$ cat src/rtl/wb_stage_pkg.sv
// Shared types and constants for the RV32I write-back stage.
package wb_pkg;

  localparam int XLEN_DEFAULT = 32;

  typedef enum logic [1:0] {
    WB_ALU = 2'd0,
    WB_MEM = 2'd1,
    WB_PC4 = 2'd2,
    WB_IMM = 2'd3
  } wb_sel_e;

  localparam logic [2:0] F3_LB  = 3'b000;
  localparam logic [2:0] F3_LH  = 3'b001;
  localparam logic [2:0] F3_LW  = 3'b010;
  localparam logic [2:0] F3_LBU = 3'b100;
  localparam logic [2:0] F3_LHU = 3'b101;

  typedef enum logic {
    S_IDLE     = 1'b0,
    S_WAIT_MEM = 1'b1
  } wb_state_e;

endpackage

$ cat src/rtl/wb_stage_if.sv
// Memory-stage handshake, data-memory response and register-file write port.
interface wb_stage_if
  import wb_pkg::*;
#(
  parameter int XLEN = XLEN_DEFAULT
);
  logic            in_valid;
  logic            in_ready;
  logic            in_rd_we;
  logic [4:0]      in_rd;
  wb_sel_e         in_wb_sel;
  logic [XLEN-1:0] in_alu_res;
  logic [XLEN-1:0] in_pc4;
  logic [XLEN-1:0] in_imm;
  logic [2:0]      in_funct3;
  logic [1:0]      in_addr_lo;
  logic            mem_rvalid;
  logic [XLEN-1:0] mem_rdata;
  logic            WE3;
  logic [4:0]      A3;
  logic [XLEN-1:0] WD3;
  logic            pend_valid;
  logic [4:0]      pend_rd;
  logic            err;

  modport master (
    output in_valid, in_rd_we, in_rd, in_wb_sel, in_alu_res, in_pc4, in_imm,
           in_funct3, in_addr_lo, mem_rvalid, mem_rdata,
    input  in_ready, WE3, A3, WD3, pend_valid, pend_rd, err
  );

  modport slave (
    input  in_valid, in_rd_we, in_rd, in_wb_sel, in_alu_res, in_pc4, in_imm,
           in_funct3, in_addr_lo, mem_rvalid, mem_rdata,
    output in_ready, WE3, A3, WD3, pend_valid, pend_rd, err
  );
endinterface

$ cat src/rtl/wb_stage_load_align.sv
// Load data extraction/extension plus legality (type and alignment) check.
module load_align
  import wb_pkg::*;
#(
  parameter int XLEN = XLEN_DEFAULT
) (
  input  logic [2:0]      funct3,
  input  logic [1:0]      addr_lo,
  input  logic [XLEN-1:0] rdata,
  output logic [XLEN-1:0] data,
  output logic            illegal
);
  logic [7:0]  byte_s;
  logic [15:0] half_s;

  assign byte_s = rdata[{addr_lo, 3'b000} +: 8];
  assign half_s = addr_lo[1] ? rdata[31:16] : rdata[15:0];

  always_comb begin
    data    = '0;
    illegal = 1'b0;
    case (funct3)
      F3_LB:  data = {{(XLEN-8){byte_s[7]}}, byte_s};
      F3_LBU: data = {{(XLEN-8){1'b0}}, byte_s};
      F3_LH: begin
        data    = {{(XLEN-16){half_s[15]}}, half_s};
        illegal = addr_lo[0];
      end
      F3_LHU: begin
        data    = {{(XLEN-16){1'b0}}, half_s};
        illegal = addr_lo[0];
      end
      F3_LW: begin
        data    = rdata;
        illegal = (addr_lo != 2'b00);
      end
      default: illegal = 1'b1;
    endcase
  end
endmodule

$ cat src/rtl/wb_stage.sv
// Write-back stage: result select, load wait/format, registered regfile write.
module wb_stage
  import wb_pkg::*;
#(
  parameter int XLEN        = XLEN_DEFAULT,
  parameter int MEM_TIMEOUT = 15
) (
  input logic       clk,
  input logic       rst,
  wb_stage_if.slave bus
);
  wb_state_e       state_q, state_d;
  logic [7:0]      cnt_q, cnt_d;
  logic [4:0]      rd_q, rd_d;
  logic            rd_we_q, rd_we_d;
  logic [2:0]      f3_q, f3_d;
  logic [1:0]      alo_q, alo_d;
  logic            we3_q, we3_d;
  logic [4:0]      a3_q, a3_d;
  logic [XLEN-1:0] wd3_q, wd3_d;
  logic            err_q, err_d;

  logic            accept;
  logic [2:0]      la_f3;
  logic [1:0]      la_alo;
  logic [XLEN-1:0] la_data;
  logic            la_illegal;

  assign bus.in_ready   = (state_q != S_WAIT_MEM);
  assign accept         = bus.in_valid && bus.in_ready;
  assign bus.WE3        = we3_q;
  assign bus.A3         = a3_q;
  assign bus.WD3        = wd3_q;
  assign bus.err        = err_q;
  assign bus.pend_valid = (state_q == S_WAIT_MEM);
  assign bus.pend_rd    = (state_q == S_WAIT_MEM) ? rd_q : 5'd0;

  // One aligner serves both phases: legality of the incoming load while
  // idle, formatting of the latched load while waiting for the response.
  assign la_f3  = (state_q == S_WAIT_MEM) ? f3_q  : bus.in_funct3;
  assign la_alo = (state_q == S_WAIT_MEM) ? alo_q : bus.in_addr_lo;

  load_align #(.XLEN(XLEN)) u_align (
    .funct3  (la_f3),
    .addr_lo (la_alo),
    .rdata   (bus.mem_rdata),
    .data    (la_data),
    .illegal (la_illegal)
  );

  always_comb begin
    state_d = state_q;
    cnt_d   = cnt_q;
    rd_d    = rd_q;
    rd_we_d = rd_we_q;
    f3_d    = f3_q;
    alo_d   = alo_q;
    we3_d   = 1'b0;
    a3_d    = a3_q;
    wd3_d   = wd3_q;
    err_d   = 1'b0;
    case (state_q)
      S_IDLE: begin
        if (accept) begin
          if (bus.in_wb_sel != WB_MEM) begin
            we3_d = bus.in_rd_we && (bus.in_rd != 5'd0);
            a3_d  = bus.in_rd;
            case (bus.in_wb_sel)
              WB_PC4:  wd3_d = bus.in_pc4;
              WB_IMM:  wd3_d = bus.in_imm;
              default: wd3_d = bus.in_alu_res;
            endcase
          end else if (la_illegal) begin
            err_d = 1'b1;
          end else begin
            rd_d    = bus.in_rd;
            rd_we_d = bus.in_rd_we;
            f3_d    = bus.in_funct3;
            alo_d   = bus.in_addr_lo;
            cnt_d   = 8'd0;
            state_d = S_WAIT_MEM;
          end
        end
      end
      S_WAIT_MEM: begin
        // A response in the last waiting cycle takes priority over timeout.
        if (bus.mem_rvalid) begin
          we3_d   = rd_we_q && (rd_q != 5'd0);
          a3_d    = rd_q;
          wd3_d   = la_data;
          state_d = S_IDLE;
        end else if (cnt_q == 8'(MEM_TIMEOUT - 1)) begin
          err_d   = 1'b1;
          state_d = S_IDLE;
        end else begin
          cnt_d = cnt_q + 8'd1;
        end
      end
      default: state_d = S_IDLE;
    endcase
  end

  always_ff @(posedge clk or posedge rst) begin
    if (rst) begin
      state_q <= S_IDLE;
      cnt_q   <= '0;
      rd_q    <= '0;
      rd_we_q <= 1'b0;
      f3_q    <= '0;
      alo_q   <= '0;
      we3_q   <= 1'b0;
      a3_q    <= '0;
      wd3_q   <= '0;
      err_q   <= 1'b0;
    end else begin
      state_q <= state_d;
      cnt_q   <= cnt_d;
      rd_q    <= rd_d;
      rd_we_q <= rd_we_d;
      f3_q    <= f3_d;
      alo_q   <= alo_d;
      we3_q   <= we3_d;
      a3_q    <= a3_d;
      wd3_q   <= wd3_d;
      err_q   <= err_d;
    end
  end
endmodule

$ cat src/flat_wrapper.sv
// flat-port wrapper written by rule: the top's interface ports become plain ports
module wb_stage_flat import wb_pkg::*;
#(
  parameter int XLEN        = XLEN_DEFAULT,
  parameter int MEM_TIMEOUT = 15
)
  (clk, rst, bus_in_valid, bus_in_rd_we, bus_in_rd, bus_in_wb_sel, bus_in_alu_res, bus_in_pc4, bus_in_imm, bus_in_funct3, bus_in_addr_lo, bus_mem_rvalid, bus_mem_rdata, bus_in_ready, bus_WE3, bus_A3, bus_WD3, bus_pend_valid, bus_pend_rd, bus_err);
  wb_stage_if #(.XLEN(XLEN)) bus_i ();
  input logic clk;
  input logic rst;
  input wire logic [$bits(bus_i.in_valid)-1:0] bus_in_valid;
  input wire logic [$bits(bus_i.in_rd_we)-1:0] bus_in_rd_we;
  input wire logic [$bits(bus_i.in_rd)-1:0] bus_in_rd;
  input wire logic [$bits(bus_i.in_wb_sel)-1:0] bus_in_wb_sel;
  input wire logic [$bits(bus_i.in_alu_res)-1:0] bus_in_alu_res;
  input wire logic [$bits(bus_i.in_pc4)-1:0] bus_in_pc4;
  input wire logic [$bits(bus_i.in_imm)-1:0] bus_in_imm;
  input wire logic [$bits(bus_i.in_funct3)-1:0] bus_in_funct3;
  input wire logic [$bits(bus_i.in_addr_lo)-1:0] bus_in_addr_lo;
  input wire logic [$bits(bus_i.mem_rvalid)-1:0] bus_mem_rvalid;
  input wire logic [$bits(bus_i.mem_rdata)-1:0] bus_mem_rdata;
  output wire logic [$bits(bus_i.in_ready)-1:0] bus_in_ready;
  output wire logic [$bits(bus_i.WE3)-1:0] bus_WE3;
  output wire logic [$bits(bus_i.A3)-1:0] bus_A3;
  output wire logic [$bits(bus_i.WD3)-1:0] bus_WD3;
  output wire logic [$bits(bus_i.pend_valid)-1:0] bus_pend_valid;
  output wire logic [$bits(bus_i.pend_rd)-1:0] bus_pend_rd;
  output wire logic [$bits(bus_i.err)-1:0] bus_err;
  assign bus_i.in_valid = bus_in_valid;
  assign bus_i.in_rd_we = bus_in_rd_we;
  assign bus_i.in_rd = bus_in_rd;
  assign bus_i.in_wb_sel = bus_in_wb_sel;
  assign bus_i.in_alu_res = bus_in_alu_res;
  assign bus_i.in_pc4 = bus_in_pc4;
  assign bus_i.in_imm = bus_in_imm;
  assign bus_i.in_funct3 = bus_in_funct3;
  assign bus_i.in_addr_lo = bus_in_addr_lo;
  assign bus_i.mem_rvalid = bus_mem_rvalid;
  assign bus_i.mem_rdata = bus_mem_rdata;
  assign bus_in_ready = bus_i.in_ready;
  assign bus_WE3 = bus_i.WE3;
  assign bus_A3 = bus_i.A3;
  assign bus_WD3 = bus_i.WD3;
  assign bus_pend_valid = bus_i.pend_valid;
  assign bus_pend_rd = bus_i.pend_rd;
  assign bus_err = bus_i.err;
  wb_stage #(.XLEN(XLEN), .MEM_TIMEOUT(MEM_TIMEOUT)) u_core (.clk(clk), .rst(rst), .bus(bus_i));
endmodule
$ cat config.mk
export PLATFORM = asap7
export DESIGN_NAME = wb_stage_flat
export DESIGN_NICKNAME = d
export VERILOG_FILES = /design/src/rtl/wb_stage_pkg.sv /design/src/rtl/wb_stage_if.sv /design/src/rtl/wb_stage_load_align.sv /design/src/rtl/wb_stage.sv /design/src/flat_wrapper.sv
export SDC_FILE = /design/constraint.sdc
export NUM_CORES = 1
export LEC_CHECK = 0
export BUFFER_PORTS_ARGS = -buffer_cell BUFx2_ASAP7_75t_R
export CORE_MARGIN = 2.5
export CORE_UTILIZATION = 55
export CORNER = TC
export DETAILED_ROUTE_END_ITERATION = 12
export PLACE_DENSITY = 0.86
export RECOVER_POWER = 50
export REMOVE_ABC_BUFFERS = 1
export SETUP_SLACK_MARGIN = 15.0
export SLEW_MARGIN = 15
export SYNTH_ARGS = -nofsm -noshare
export SYNTH_HDL_FRONTEND = slang
export SYNTH_HIERARCHICAL = 1
export SYNTH_MINIMUM_KEEP_SIZE = 0
export SYNTH_SLANG_ARGS = --single-unit
$ cat constraint.sdc
# times in ps, capacitances in fF
create_clock -name clk -period 949 [get_ports clk]
set_input_delay 142.35 -clock clk [delete_from_list [all_inputs] [get_ports clk]]
set_output_delay 142.35 -clock clk [all_outputs]
set_load 0.5 [all_outputs]
After elaboration in Yosys (flattened, before gate mapping)
Cells that the tools add are included.

word-level totals
  register bits after elaboration = 59
  input bits = 145
  output and inout bits = 46
  logic and storage cells = 79

cells by class
  add/subtract/negate cells = 1
  equality and inequality tests = 15
  shifts and indexed selects = 1
  mux-type cells = 37
  bitwise gates (word level) = 3
  reductions and logical operators = 12

operators by type and width
  cell                                                                    number
  32-bit case mux with 5 select lines                                     1
  32-bit case mux with 2 select lines                                     2
  32-bit two-way mux                                                      3
  8-bit two-way mux                                                       5
  32-bit by 6-bit indexed part select with 8-bit output                   1
  5-bit two-way mux                                                       4
  16-bit two-way mux                                                      1
  8-bit case mux with 2 select lines                                      1
  2-bit inequality test (second input constant)                           7
  1-bit two-way mux                                                       13
  5-bit case mux with 2 select lines                                      1
  5-bit nonzero test                                                      2
  8-bit by 1-bit adder with 8-bit output (second input constant)          1
  8-bit by 4-bit equality test with 1-bit output (second input constant)  1
  3-bit equality test (second input constant)                             2
  1-bit case mux with 2 select lines                                      3
  5-bit AND reduction                                                     1
  2-bit equality test (second input constant)                             2
  4-bit AND reduction                                                     1
  2-bit OR reduction                                                      2
  3-bit by 1-bit equality test with 1-bit output (second input constant)  1
  3-bit by 2-bit equality test with 1-bit output (second input constant)  1
  1-bit logical AND                                                       3
  3-bit zero test                                                         1
  other kinds (7)                                                         9

Logic depth before layout (Yosys ltp)
Gate-level depths: netlist of the first run.

  depth after elaboration = 8
  gate-level depth with buffers = 15
  depth with buffers taken out = 10

Cells and area by module
Netlist of the first run, hierarchy kept.

by module, submodules not included
  module      times used  cells an instance  area an instance (sq um)  seq. area each (sq um)
  wb_stage    1           517                63.292                    22.366
  load_align  1           100                11.183                    0.000

Least setup slack after synthesis of the first run
OpenSTA, ideal clock, no wires.

  path type = reg-to-reg
  start = register u_core.state_q, in the netlist u_core/bus.pend_valid
  end = register u_core.rd_q[4]
  arrival = 431.2 ps
  required time = 930.2 ps
  path slack = 498.9 ps
  cell stages (with the launch flop) = 14
  path through = DFFASRHQNx1 -> INVx1 -> BUFx2 -> BUFx3 -> BUFx3 -> OA21x2 -> BUFx2 -> OR3x1 -> AO21x1 -> OA21x2 -> OR4x1 -> BUFx2 -> NAND2x1 -> OA21x2

on the way
  elaborated cells between the ends (all ways) = 15
  those cells by class = eq/ne (4); mux (3); bitwise (2); reduce/logical (6)

RTL lines
  item                                RTL line                   text
  from (decl)                         wb_stage.sv:12             wb_state_e state_q, state_d;
  from (signal assigned)              wb_stage.sv:116            state_q <= state_d;
  2-bit two-way mux                   wb_stage.sv:41             assign la_alo = (state_q == S_WAIT_MEM) ? alo_q : bus.in_addr_lo;
  named net u_core.la_alo[1]          wb_stage.sv:25             logic [1:0] la_alo;
  2-bit nonzero test                  wb_stage_load_align.sv:35  illegal = (addr_lo != 2'b00);
  1-bit case mux with 3 select lines  wb_stage_load_align.sv:22  case (funct3)
  named net u_core.la_illegal         wb_stage.sv:27             logic la_illegal;
  1-bit NOT (no line)                 n/a
  4-bit AND reduction (no line)       n/a
  to (signal assigned)                wb_stage.sv:118            rd_q <= rd_d;
  to (decl)                           wb_stage.sv:14             logic [4:0] rd_q, rd_d;

The timed path passes the listed nets, and every way through them passes these cells.
A chain may end at the register's enable or synchronous reset.

Worst setup path in the final report of the first run
  start = register u_core.state_q, in the netlist u_core/bus.pend_valid
  end = register u_core.wd3_q[5], in the netlist u_core/bus.WD3[5]

on the way
  cells in the longest elaborated chain, start to end = 5
  elaborated cells between the ends (all ways) = 18
  those cells by class = eq/ne (7); shift (1); mux (6); bitwise (1); reduce/logical (3)

RTL lines
  item                                                                                 RTL line                        text
  2-bit two-way mux / 3-bit two-way mux (equally long branches)                        wb_stage.sv:41, wb_stage.sv:40
  32-bit by 6-bit indexed part select with 8-bit output, or another cell as far along  wb_stage_load_align.sv:16       assign byte_s = rdata[{addr_lo, 3'b000} +: 8];
  32-bit case mux with 5 select lines                                                  wb_stage_load_align.sv:22
  32-bit two-way mux                                                                   wb_stage.sv:87                  if (bus.mem_rvalid) begin
  32-bit case mux with 2 select lines                                                  wb_stage.sv:62                  case (state_q)
  to (signal assigned)                                                                 wb_stage.sv:124                 wd3_q <= wd3_d;
  to (decl)                                                                            wb_stage.sv:20                  logic [XLEN-1:0] wd3_q, wd3_d;

Parallel ways exist; a longest one is shown, timed or not. The select of a mux whose other input is x is not followed.

==> metrics.txt, run 1 <==
Core ar.=131.0 um^2; Fmax=1656 MHz; H-tree depth=3; worst reg-to-reg path cell count=5; share of layout cells above drive strength 1=0.4262; largest net degree at the start of global routing=68; Post-Syn Area=74.48 um^2; cells after synthesis=617; vias=6687; Vias per Instance=7.292; Setup TNS Final=0 ps; peak supply drop=0.001016 V; area delta synth->final=22.49%; Total Routed Length=2071 um; max_cap viols=0; Worst Hold Endpoint=u_core/bus.WD3[7]$_DFFE_PP0P_; setup ws final=345.2 ps; crit path cell chain=INVx3 > AND2x2 > NOR2x1 > BUFx3 > AOI22x1; DR WL/cell=2.258 um; reg2reg setup slack=345 ps; Synth top area share=0.3003; DIE HEIGHT=16.64 um; first-pass GRT wire length=3164 um; Synth Flop Type=DFFASRHQNx1; clock slew at reported path FFs=21 ps; Psw=0.1005 mW; Pre-antenna DRT Iters=5; Ys Warns=34; final setup violation count=0; worst min-delay path class=reg -> reg; final net count=974; Ports=191; Residual DRC=0; PortBufs=190; RSZ-0062 raised after global routing=false; Sink Count=59; max-slew violations=0; CP Launch Type=flip-flop; CTS Buf Count=9; Syn Area/Cell=0.1207 um^2; Crit Path Max Fanout=59; most frequent cells in the layout=BUFx2, INVx1, NAND2x1; Int Pwr=0.1817 mW; Worst R2R Start=u_core/bus.pend_valid$_DFF_PP0_; Synth area leaders=DFFASRHQNx1, NAND2x1, OA211x2; sequential area share after synthesis=0.3003; post-synth top area cell=DFFASRHQNx1; hold path depth=1; commonest non-fill, non-tap cell in the layout=BUFx2; Worst Tran Pin Value=228.5 ps; Seq pwr share=0.395; Clk Latency, worst-skew pair=63 ps; Sw Share=0.3560; vias in the first global route=6198; Gate power share=0.404; Root Buffer=BUFx4; fin crit period=603.8 ps; Final GP Congestion=0.5699; Clk network pwr share=0.201; slowest CP cell=NOR2x1; CTS Buffer Depth=2; Hold Buf Count CTS=0; starting density of the core=0.5683; grt total ovfl=0; DRT antenna net count=0; Hold Violations, Final=0; flop and latch count out of synthesis=59; crit path from=u_core/bus.pend_valid$_DFF_PP0_; Critical Path Sink Type=flip-flop; Rel. slew slack=0.2859; Async SR Flop Fraction=1.000; GRT Overall Usage=0.08724; worst endpoint data arrival time=644 ps; status=complete, no violations; power density over cell area=3093 nW/um^2; leakage=64.46 nW; Post-Place Worst Slack=360.1 ps; initial DRC count=246; skew final=4.381 ps; DIE AREA=276.8 um^2; post-CTS sizing=0; TritonCTS clock tree=built; WP data required=989 ps; Setup Buffers After CTS=0; period utilization=0.6363; ant diodes=0; HPWL Detailed=1666 um; Die X=16.64 um; WS Path Type=reg -> reg; Cell Rows=42; RR Endpoint=u_core/bus.WD3[5]$_DFFE_PP0P_; Worst path max stage delay=120 ps; synth unique cells=34; worst hold start=u_core/bus.WD3[7]$_DFFE_PP0P_
-- synth_stat cells (all sizes together), types with 5 or more instances --
| library cell | n |
|---|---|
| AND2 | 15 |
| AOI21 | 5 |
| INV | 91 |
| OA221 | 5 |
| NAND2 | 88 |
| AO222 | 14 |
| AND3 | 8 |
| AOI22 | 33 |
| OR4 | 5 |
| AO21 | 22 |
| OA21 | 50 |
| AO22 | 18 |
| BUF | 55 |
| NOR2 | 43 |
| DFFASRHQN | 59 |
| OR3 | 41 |
| OA211 | 49 |
-- stage by stage --
stage               instance area (um^2)  power, mW    util  hold slack (ps)  instances
finish                             91.23     0.2822  0.6962            56.76        917
global route                       91.23     0.2920  0.6962            58.45        917
CTS                                91.10     0.2822  0.6951            56.71        915
detailed placement                 89.40     0.2266  0.6822            57.19        900
global placement                   89.40     0.2239  0.6822            56.75        900
floorplan                          72.54     0.1896       -            55.17        620
-- cell type report --
| class | count | area [um^2] |
|---|---|---|
| Tap cell | 84 | 2.449 |
| Fill cell | 694 | 39.82 |
| Tie cell | 59 | 2.581 |
| Timing Repair Buffer | 198 | 14.52 |
| Clock buffer | 14 | 1.618 |
| Clock inverter | 1 | 0.07290 |
| Inverter | 91 | 4.024 |
| Multi-Input combinational cell | 411 | 43.59 |
| Sequential cell | 59 | 22.37 |
-- layer usage --
layer	global-route usage	wire length, um	vias up
M1	-	-	2516
M2	0.1573	606	3449
M3	0.1618	922	545
M4	0.04395	278	175
M5	0.06986	263	2
M6	0	0	0
M7	0	0	-
-- critical path, delay by kind of cell (launching register included) --
family	cells	cell delay [ps]
AO/OA/AOI/OAI	1	30
buffers and inverters	2	187
flip-flops	1	119
AND/OR/NAND/NOR	2	213
-- how the worst max path moves through the flow --
stage,endpoint,slack (ps),cells after the start
2_1_floorplan,u_core/cnt_q[3]$_DFFE_PP0P_,136,8
3_3_place_gp,u_core/bus.WD3[10]$_DFFE_PP0P_,369,5
3_5_place_dp,u_core/bus.WD3[10]$_DFFE_PP0P_,360,5
4_1_cts,u_core/bus.WD3[8]$_DFFE_PP0P_,356,5
5_1_grt,u_core/bus.WD3[20]$_DFFE_PP0P_,328,5
6_report,u_core/bus.WD3[5]$_DFFE_PP0P_,345,5
-- flip-flops by register name, summed over array words and instances (netlist names), 2 cells and up --
register / flops
u_core/cnt_q: 8
u_core/alo_q: 2
u_core/f3_q: 3
u_core/rd_q: 5
u_core/bus.A3: 5
u_core/bus.WD3: 32
-- kinds of logic (layout without fill, tap and decap cells) --
family,after synthesis,count (layout),synth area share
other cells,1,59,0.0005873
compound gates,204,204,0.3379
simple gates,207,207,0.2475
buf+inv,146,304,0.1137
flops,59,59,0.3003
-- power groups by stage --
stage | clock network [mW] | registers [mW] | logic [mW]
floorplan | 0 | 0.110 | 0.0796
global route | 0.0592 | 0.112 | 0.120
global placement | 0 | 0.112 | 0.112
detailed placement | 0 | 0.113 | 0.114
finish | 0.0568 | 0.111 | 0.114
CTS | 0.0568 | 0.111 | 0.114
Power figures use the tool's default switching activity.
==> run 2: changes to the inputs <==
--- a/config.mk
+++ b/config.mk
@@ -7,10 +7,10 @@
 export LEC_CHECK = 0
 export BUFFER_PORTS_ARGS = -buffer_cell BUFx2_ASAP7_75t_R
 export CORE_MARGIN = 2.5
-export CORE_UTILIZATION = 55
+export CORE_UTILIZATION = 48
 export CORNER = TC
 export DETAILED_ROUTE_END_ITERATION = 12
-export PLACE_DENSITY = 0.86
+export PLACE_DENSITY = 0.79
 export RECOVER_POWER = 50
 export REMOVE_ABC_BUFFERS = 1
 export SETUP_SLACK_MARGIN = 15.0
==> constraint.sdc (replaced) <==
# times in ps, capacitances in fF
create_clock -name clk -period 500 [get_ports clk]
set_input_delay 75 -clock clk [delete_from_list [all_inputs] [get_ports clk]]
set_output_delay 75 -clock clk [all_outputs]
set_load 0.5 [all_outputs]
==> run 2 against run 1 <==
Register-to-register slack got worse by 290 ps. Sequential power is 89% higher. Global-route usage down 0.53 points. First-iteration DRC count shrank 41%. Non-clock buffer count is 4 higher. Sequential cell count unchanged. Clock power grew 80%. Cell area rose by 0.56%. Total power rose by 87%.
==> metrics.txt, run 2 (synthesized netlist as in run 1, its figures left out) <==
placed cell area=90.05 um^2 (was 89.40 um^2); Final GP Congestion=0.6005 (was 0.5699); Clk Latency, worst-skew pair=64 ps (was 63 ps); Root Buffer=BUFx4 (unchanged); area delta synth->final=23.18% (was 22.49%); worst path buffer plus inverter count=2 (unchanged); final setup violation count=0 (unchanged); vias in the first global route=6224 (was 6198); leakage=65.16 nW (was 64.46 nW); worst endpoint data arrival time=494 ps (was 644 ps); peak supply drop=0.001989 V (was 0.001016 V); Core ar.=150.2 um^2 (was 131.0 um^2); H-tree depth=3 (unchanged); period utilization=0.8799 (was 0.6363); CTS Buffer Depth=2 (unchanged); max_cap viols=0 (unchanged); Sw Share=0.3830 (was 0.3560); Total Routed Length=2125 um (was 2071 um); HPWL Detailed=1707 um (was 1666 um); DRT antenna net count=0 (unchanged); grt total ovfl=0 (unchanged); TritonCTS clock tree=built (unchanged); Worst path max stage delay=69 ps (was 120 ps); max FFs per register=32 (unchanged); Residual DRC=0 (unchanged); Fmax=2273 MHz (was 1656 MHz); GRT Overall Usage=0.08197 (was 0.08724); WP data required=554 ps (was 989 ps); Setup Buffers After CTS=0 (unchanged); Pwr Total=0.5289 mW (was 0.2822 mW); Critical Path Sink Type=flip-flop (unchanged); skew final=3.721 ps (was 4.381 ps); worst min-delay path class=in -> async (was reg -> reg); # placed instances=910 (was 900); crit path cell chain=INVx3 > NAND2x1 > OA21x2 > INVx2 > AO21x2 > AO22x2 > AO222x2 > NAND2x1 > OA21x2 > AOI22x1 (was INVx3 > AND2x2 > NOR2x1 > BUFx3 > AOI22x1); Sink Count=59 (unchanged); M4 routed WL=311 um (was 278 um); first-pass GRT wire length=3216 um (was 3164 um); commonest non-fill, non-tap cell in the layout=BUFx2 (unchanged); WS Path Type=reg -> reg (unchanged); Post-Route Utilization=0.6106 (was 0.6962); starting density of the core=0.4957 (was 0.5683); wl on M2=639 um (was 606 um); Pre-antenna DRT Iters=4 (was 5); RSZ-0062 raised after global routing=false (unchanged); Psw=0.2026 mW (was 0.1005 mW); DIE AREA=304.7 um^2 (was 276.8 um^2); Worst Tran Pin Value=197.1 ps (was 228.5 ps); slowest CP cell=DFFASRHQNx1 (was NOR2x1); Die X=17.46 um (was 16.64 um); Seq pwr share=0.396 (was 0.395); final net count=978 (was 974); post-CTS sizing=0 (unchanged); Rel. slew slack=0.3840 (was 0.2859); clock slew at reported path FFs=23 ps (was 21 ps); vias=6571 (was 6687); CP Launch Type=flip-flop (unchanged); non-filler cells, final=928 (was 917); DIE HEIGHT=17.46 um (was 16.64 um); Hold Violations, Final=0 (unchanged); Crit Path Max Fanout=29 (was 59); most frequent cells in the layout=BUFx2, INVx1, NAND2x1 (unchanged); Post-Place Worst Slack=70.82 ps (was 360.1 ps); max-slew violations=0 (unchanged); Clk network pwr share=0.192 (was 0.201); largest net degree at the start of global routing=65 (was 68); PortBufs=190 (unchanged); M3 routed WL=919 um (was 922 um); initial DRC count=146 (was 246); Ports=191 (unchanged); CTS Buf Count=9 (unchanged); ant diodes=0 (unchanged); fin crit period=440.0 ps (was 603.8 ps); Cell Rows=45 (was 42); Hold Buf Count CTS=0 (unchanged); power density over cell area=5766 nW/um^2 (was 3093 nW/um^2); setup ws final=60.04 ps (was 345.2 ps); design area=91.74 um^2 (was 91.23 um^2); delay-heaviest family, CP=compound AO/OA/AOI/OAI gates (was simple AND/OR/NAND/NOR gates); Vias per Instance=7.081 (was 7.292); share of layout cells above drive strength 1=0.4296 (was 0.4262); Int Pwr=0.3263 mW (was 0.1817 mW); DR WL/cell=2.290 um (was 2.258 um); Gate power share=0.412 (was 0.404); status=complete, no violations (unchanged)
## run 2: layer usage
layer | track usage | vias up | part of all wire
M6 | 0 | 0 | 0
M1 | - | 2525 | -
M4 | 0.04374 | 159 | 0.15
M5 | 0.05890 | 0 | 0.12
M7 | 0 | - | 0
M2 | 0.1507 | 3399 | 0.30
M3 | 0.1524 | 488 | 0.43
## run 2: final timing paths
kind | slack, ps | start | cells after the start | to
worst max-delay path | 60 | u_core/bus.pend_valid$_DFF_PP0_ | 10 | u_core/bus.WD3[14]$_DFFE_PP0P_
max in group asynchronous | 358 | rst | 3 | u_core/bus.WD3[3]$_DFFE_PP0P_
worst max register to register | 60 | u_core/bus.pend_valid$_DFF_PP0_ | 10 | u_core/bus.WD3[14]$_DFFE_PP0P_
worst min register to register | 56 | u_core/bus.WD3[31]$_DFFE_PP0P_ | 1 | u_core/bus.WD3[31]$_DFFE_PP0P_
min in group clk | 33 | bus_in_rd_we | 2 | u_core/rd_we_q$_DFFE_PP0P_
worst min-delay path | 30 | rst | 2 | u_core/bus.WD3[30]$_DFFE_PP0P_
## run 2: final cells by class
class,instances,area [um^2]
tie,59,2.581
fill,833,58.51
inverter,91,4.024
multi-input combinational,411,43.59
sequential,59,22.37
clock buffer,9,0.9185
tap,90,2.624
clock inverter,7,0.6415
timing repair buffer,202,14.99
## run 2: metrics by stage
stage	hold slack (ps)	setup TNS [ps]
2_1_floorplan	55.17	-16548
3_3_place_gp	56.69	0
3_5_place_dp	56.90	0
4_1_cts	32.19	0
5_1_grt	30.12	0
6_report	30.50	0
## run 2: power by group through the flow
stage | Combinational [mW] | Sequential [mW] | Clock, mW
6_report | 0.218 | 0.210 | 0.102
5_1_grt | 0.230 | 0.212 | 0.106
4_1_cts | 0.218 | 0.209 | 0.102
3_5_place_dp | 0.217 | 0.213 | 0
3_3_place_gp | 0.214 | 0.212 | 0
2_1_floorplan | 0.151 | 0.209 | 0
==> run 3: changes to the inputs <==
--- a/config.mk
+++ b/config.mk
@@ -7,16 +7,15 @@
 export LEC_CHECK = 0
 export BUFFER_PORTS_ARGS = -buffer_cell BUFx2_ASAP7_75t_R
 export CORE_MARGIN = 2.5
-export CORE_UTILIZATION = 48
+export CORE_UTILIZATION = 47
 export CORNER = TC
+export CTS_BUF_LIST = BUFx16f_ASAP7_75t_R
 export DETAILED_ROUTE_END_ITERATION = 12
-export PLACE_DENSITY = 0.79
+export PLACE_DENSITY = 0.8
 export RECOVER_POWER = 50
 export REMOVE_ABC_BUFFERS = 1
 export SETUP_SLACK_MARGIN = 15.0
 export SLEW_MARGIN = 15
 export SYNTH_ARGS = -nofsm -noshare
 export SYNTH_HDL_FRONTEND = slang
-export SYNTH_HIERARCHICAL = 1
-export SYNTH_MINIMUM_KEEP_SIZE = 0
 export SYNTH_SLANG_ARGS = --single-unit
==> run 3 against run 2 <==
Global-route usage increased by 0.55 points. Clock skew decreased by 0.23 ps. Synthesized area decreased by 12%. Sequential share of layout area increased by 1.6 points. Die area decreased by 7.0%. Cell area decreased by 6.3%. Critical endpoint is now u_core.cnt_q[2]$_DFFE_PP0P_.
==> metrics.txt, run 3 <==
Setup TNS Final=0 ps (unchanged); setup ws final=84.99 ps (was 60.04 ps); ant diodes=0 (unchanged); wl on M2=641 um (was 639 um); status=complete, no violations (unchanged); most frequent cells in the layout=BUFx2, DFFASRHQNx1, TIEHIx1 (was BUFx2, INVx1, NAND2x1); starting density of the core=0.4820 (was 0.4957); RSZ-0062 raised after global routing=false (unchanged); first-pass GRT wire length=3109 um (was 3216 um); Seq pwr share=0.334 (was 0.396); largest net degree at the start of global routing=60 (was 65); synth unique cells=38 (was 34); CTS Buf Count=9 (unchanged); Core ar.=136.7 um^2 (was 150.2 um^2); M4 routed WL=307 um (was 311 um); Critical Path Sink Type=flip-flop (unchanged); Rel. slew slack=0.2694 (was 0.3840); DR WL/cell=2.528 um (was 2.290 um); power density over cell area=6686 nW/um^2 (was 5766 nW/um^2); Hold Buf Count CTS=0 (unchanged); Int Pwr=0.3921 mW (was 0.3263 mW); Fin Hold WS=51.93 ps (was 30.50 ps); CP Launch Type=flip-flop (unchanged); Post-synth top cells=DFFASRHQNx1, INVx1, NAND2x1 (was INVx1, NAND2x1, DFFASRHQNx1); WS Path Type=reg -> reg (unchanged); commonest non-fill, non-tap cell in the layout=BUFx2 (unchanged); Root Buffer=BUFx16f (was BUFx4); CTS Buffer Depth=2 (unchanged); Total Routed Length=2101 um (was 2125 um); flop and latch count out of synthesis=59 (unchanged); Syn Area/Cell=0.1292 um^2 (was 0.1207 um^2); top-count cell post-synth=DFFASRHQNx1 (was INVx1); Async SR Flop Fraction=1.000 (unchanged); GRT Overall Usage=0.08744 (was 0.08197); PortBufs=190 (unchanged); leakage=63.02 nW (was 65.16 nW); M3 routed WL=860 um (was 919 um); Die X=16.84 um (was 17.46 um); sequential area share after synthesis=0.3395 (was 0.3003); skew final=3.491 ps (was 3.721 ps); Cell Rows=43 (was 45); Synth Flop Type=DFFASRHQNx1 (unchanged); DIE AREA=283.5 um^2 (was 304.7 um^2); Hold Violations, Final=0 (unchanged); Clk Latency, worst-skew pair=47 ps (was 64 ps); Pre-antenna DRT Iters=4 (unchanged); Sw Share=0.3175 (was 0.3830); vias=6143 (was 6571); clock slew at reported path FFs=10 ps (was 23 ps); fin crit period=415.0 ps (was 440.0 ps); Residual DRC=0 (unchanged); Vias per Instance=7.392 (was 7.081); peak supply drop=0.002745 V (was 0.001989 V); Sink Count=59 (unchanged); Worst R2R Start=u_core.bus.pend_valid$_DFF_PP0_ (was u_core/bus.pend_valid$_DFF_PP0_); worst min-delay path class=in -> async (unchanged); Ys Warns=1 (was 34); Setup Buffers After CTS=0 (unchanged); final net count=885 (was 978); HPWL Detailed=1680 um (was 1707 um); final setup violation count=0 (unchanged); H-tree depth=3 (unchanged); max_cap viols=0 (unchanged); DIE HEIGHT=16.84 um (was 17.46 um); Post-Syn Area=65.87 um^2 (was 74.48 um^2); share of layout cells above drive strength 1=0.4779 (was 0.4296); DRT antenna net count=0 (unchanged); RR Endpoint=u_core.cnt_q[2]$_DFFE_PP0P_ (was u_core/bus.WD3[14]$_DFFE_PP0P_); Worst Tran Pin Value=233.8 ps (was 197.1 ps); Fmax=2410 MHz (was 2273 MHz); Gate power share=0.328 (was 0.412); vias in the first global route=5659 (was 6224); Crit Path Max Fanout=24 (was 29); initial DRC count=151 (was 146); post-CTS sizing=0 (unchanged); max-slew violations=0 (unchanged); Synth area leaders=DFFASRHQNx1, AO221x1, OA211x2 (was DFFASRHQNx1, NAND2x1, OA211x2); Post-Place Worst Slack=90.26 ps (was 70.82 ps); max FFs per register=32 (unchanged); Final GP Congestion=0.5882 (was 0.6005); WP data required=527 ps (was 554 ps); Synth top area share=0.3395 (was 0.3003); worst endpoint data arrival time=442 ps (was 494 ps); TritonCTS clock tree=built (unchanged); area delta synth->final=30.48% (was 23.18%); Clk network pwr share=0.337 (was 0.192); post-synth top area cell=DFFASRHQNx1 (unchanged); cells after synthesis=510 (was 617); grt total ovfl=0 (unchanged); period utilization=0.8300 (was 0.8799); Psw=0.1824 mW (was 0.2026 mW); fillers=721 (was 833); reg2reg setup slack=85 ps (was 60 ps); worst reg-to-reg path cell count=8 (was 10); Ports=191 (unchanged)
==> run 3: per-stage QoR <==
stage               power (mW)  area [um^2]  std cells  utilization
floorplan               0.3127        65.39        530            -
global placement        0.3789        82.49        813       0.6036
detailed placement      0.3823        82.49        813       0.6036
CTS                     0.5767        85.82        829       0.6279
finish                  0.5746        85.95        831       0.6289
global route            0.5933        85.95        831       0.6289
==> run 3: how the worst max path moves through the flow <==
stage	from	to	slack (ps)
floorplan	u_core.bus.pend_valid$_DFF_PP0_	u_core.cnt_q[5]$_DFFE_PP0P_	-87
global placement	u_core.bus.pend_valid$_DFF_PP0_	u_core.cnt_q[2]$_DFFE_PP0P_	96
detailed placement	u_core.bus.pend_valid$_DFF_PP0_	u_core.cnt_q[2]$_DFFE_PP0P_	90
CTS	u_core.bus.pend_valid$_DFF_PP0_	u_core.cnt_q[2]$_DFFE_PP0P_	89
global route	u_core.bus.pend_valid$_DFF_PP0_	u_core.cnt_q[2]$_DFFE_PP0P_	74
finish	u_core.bus.pend_valid$_DFF_PP0_	u_core.cnt_q[2]$_DFFE_PP0P_	85
==> run 3: area by class of cell <==
type / count / area, um^2 / area share
clock buffers: 9 / 2.887 / 0.03359
repair buffers: 199 / 14.73 / 0.1713
well taps: 86 / 2.508 / 0.02918
clock inverters: 7 / 0.4374 / 0.005089
tie cells: 59 / 2.581 / 0.03003
flip-flops and latches: 59 / 22.37 / 0.2602
inverters: 53 / 2.347 / 0.02731
multi-input cells: 359 / 38.10 / 0.4433
==> run 3: metal layers <==
| layer | global-route usage | vias to the layer above |
|---|---|---|
| M1 | - | 2229 |
| M2 | 0.1700 | 3127 |
| M3 | 0.1512 | 592 |
| M4 | 0.04193 | 193 |
| M5 | 0.07239 | 2 |
| M6 | 0 | 0 |
| M7 | 0 | - |
==> run 3: power groups by stage <==
stage | registers, mW | logic (mW) | clock network [mW]
floorplan | 0.192 | 0.121 | 0
global placement | 0.193 | 0.186 | 0
detailed placement | 0.193 | 0.189 | 0
CTS | 0.192 | 0.190 | 0.195
global route | 0.194 | 0.200 | 0.200
finish | 0.192 | 0.189 | 0.194
==> run 3: cells by family (layout without fill, tap and decap cells) <==
kind of cell | count (synthesis) | count (layout) | share of synthesized area
AO/OA/AOI/OAI | 190 | 190 | 0.3371
XOR/XNOR | 3 | 3 | 0.007304
buffers and inverters | 91 | 268 | 0.08145
flip-flops | 59 | 59 | 0.3395
other | 1 | 59 | 0.0006640
AND/OR/NAND/NOR | 166 | 166 | 0.2340
==> run 3: critical path: stages (launching register included) <==
cell	delay, ps
DFFASRHQNx1	66
INVx3	42
NAND2x1	58
AO222x2	62
AO31x2	47
BUFx3	48
NAND2x2	21
AO21x1	20
AND3x1	24
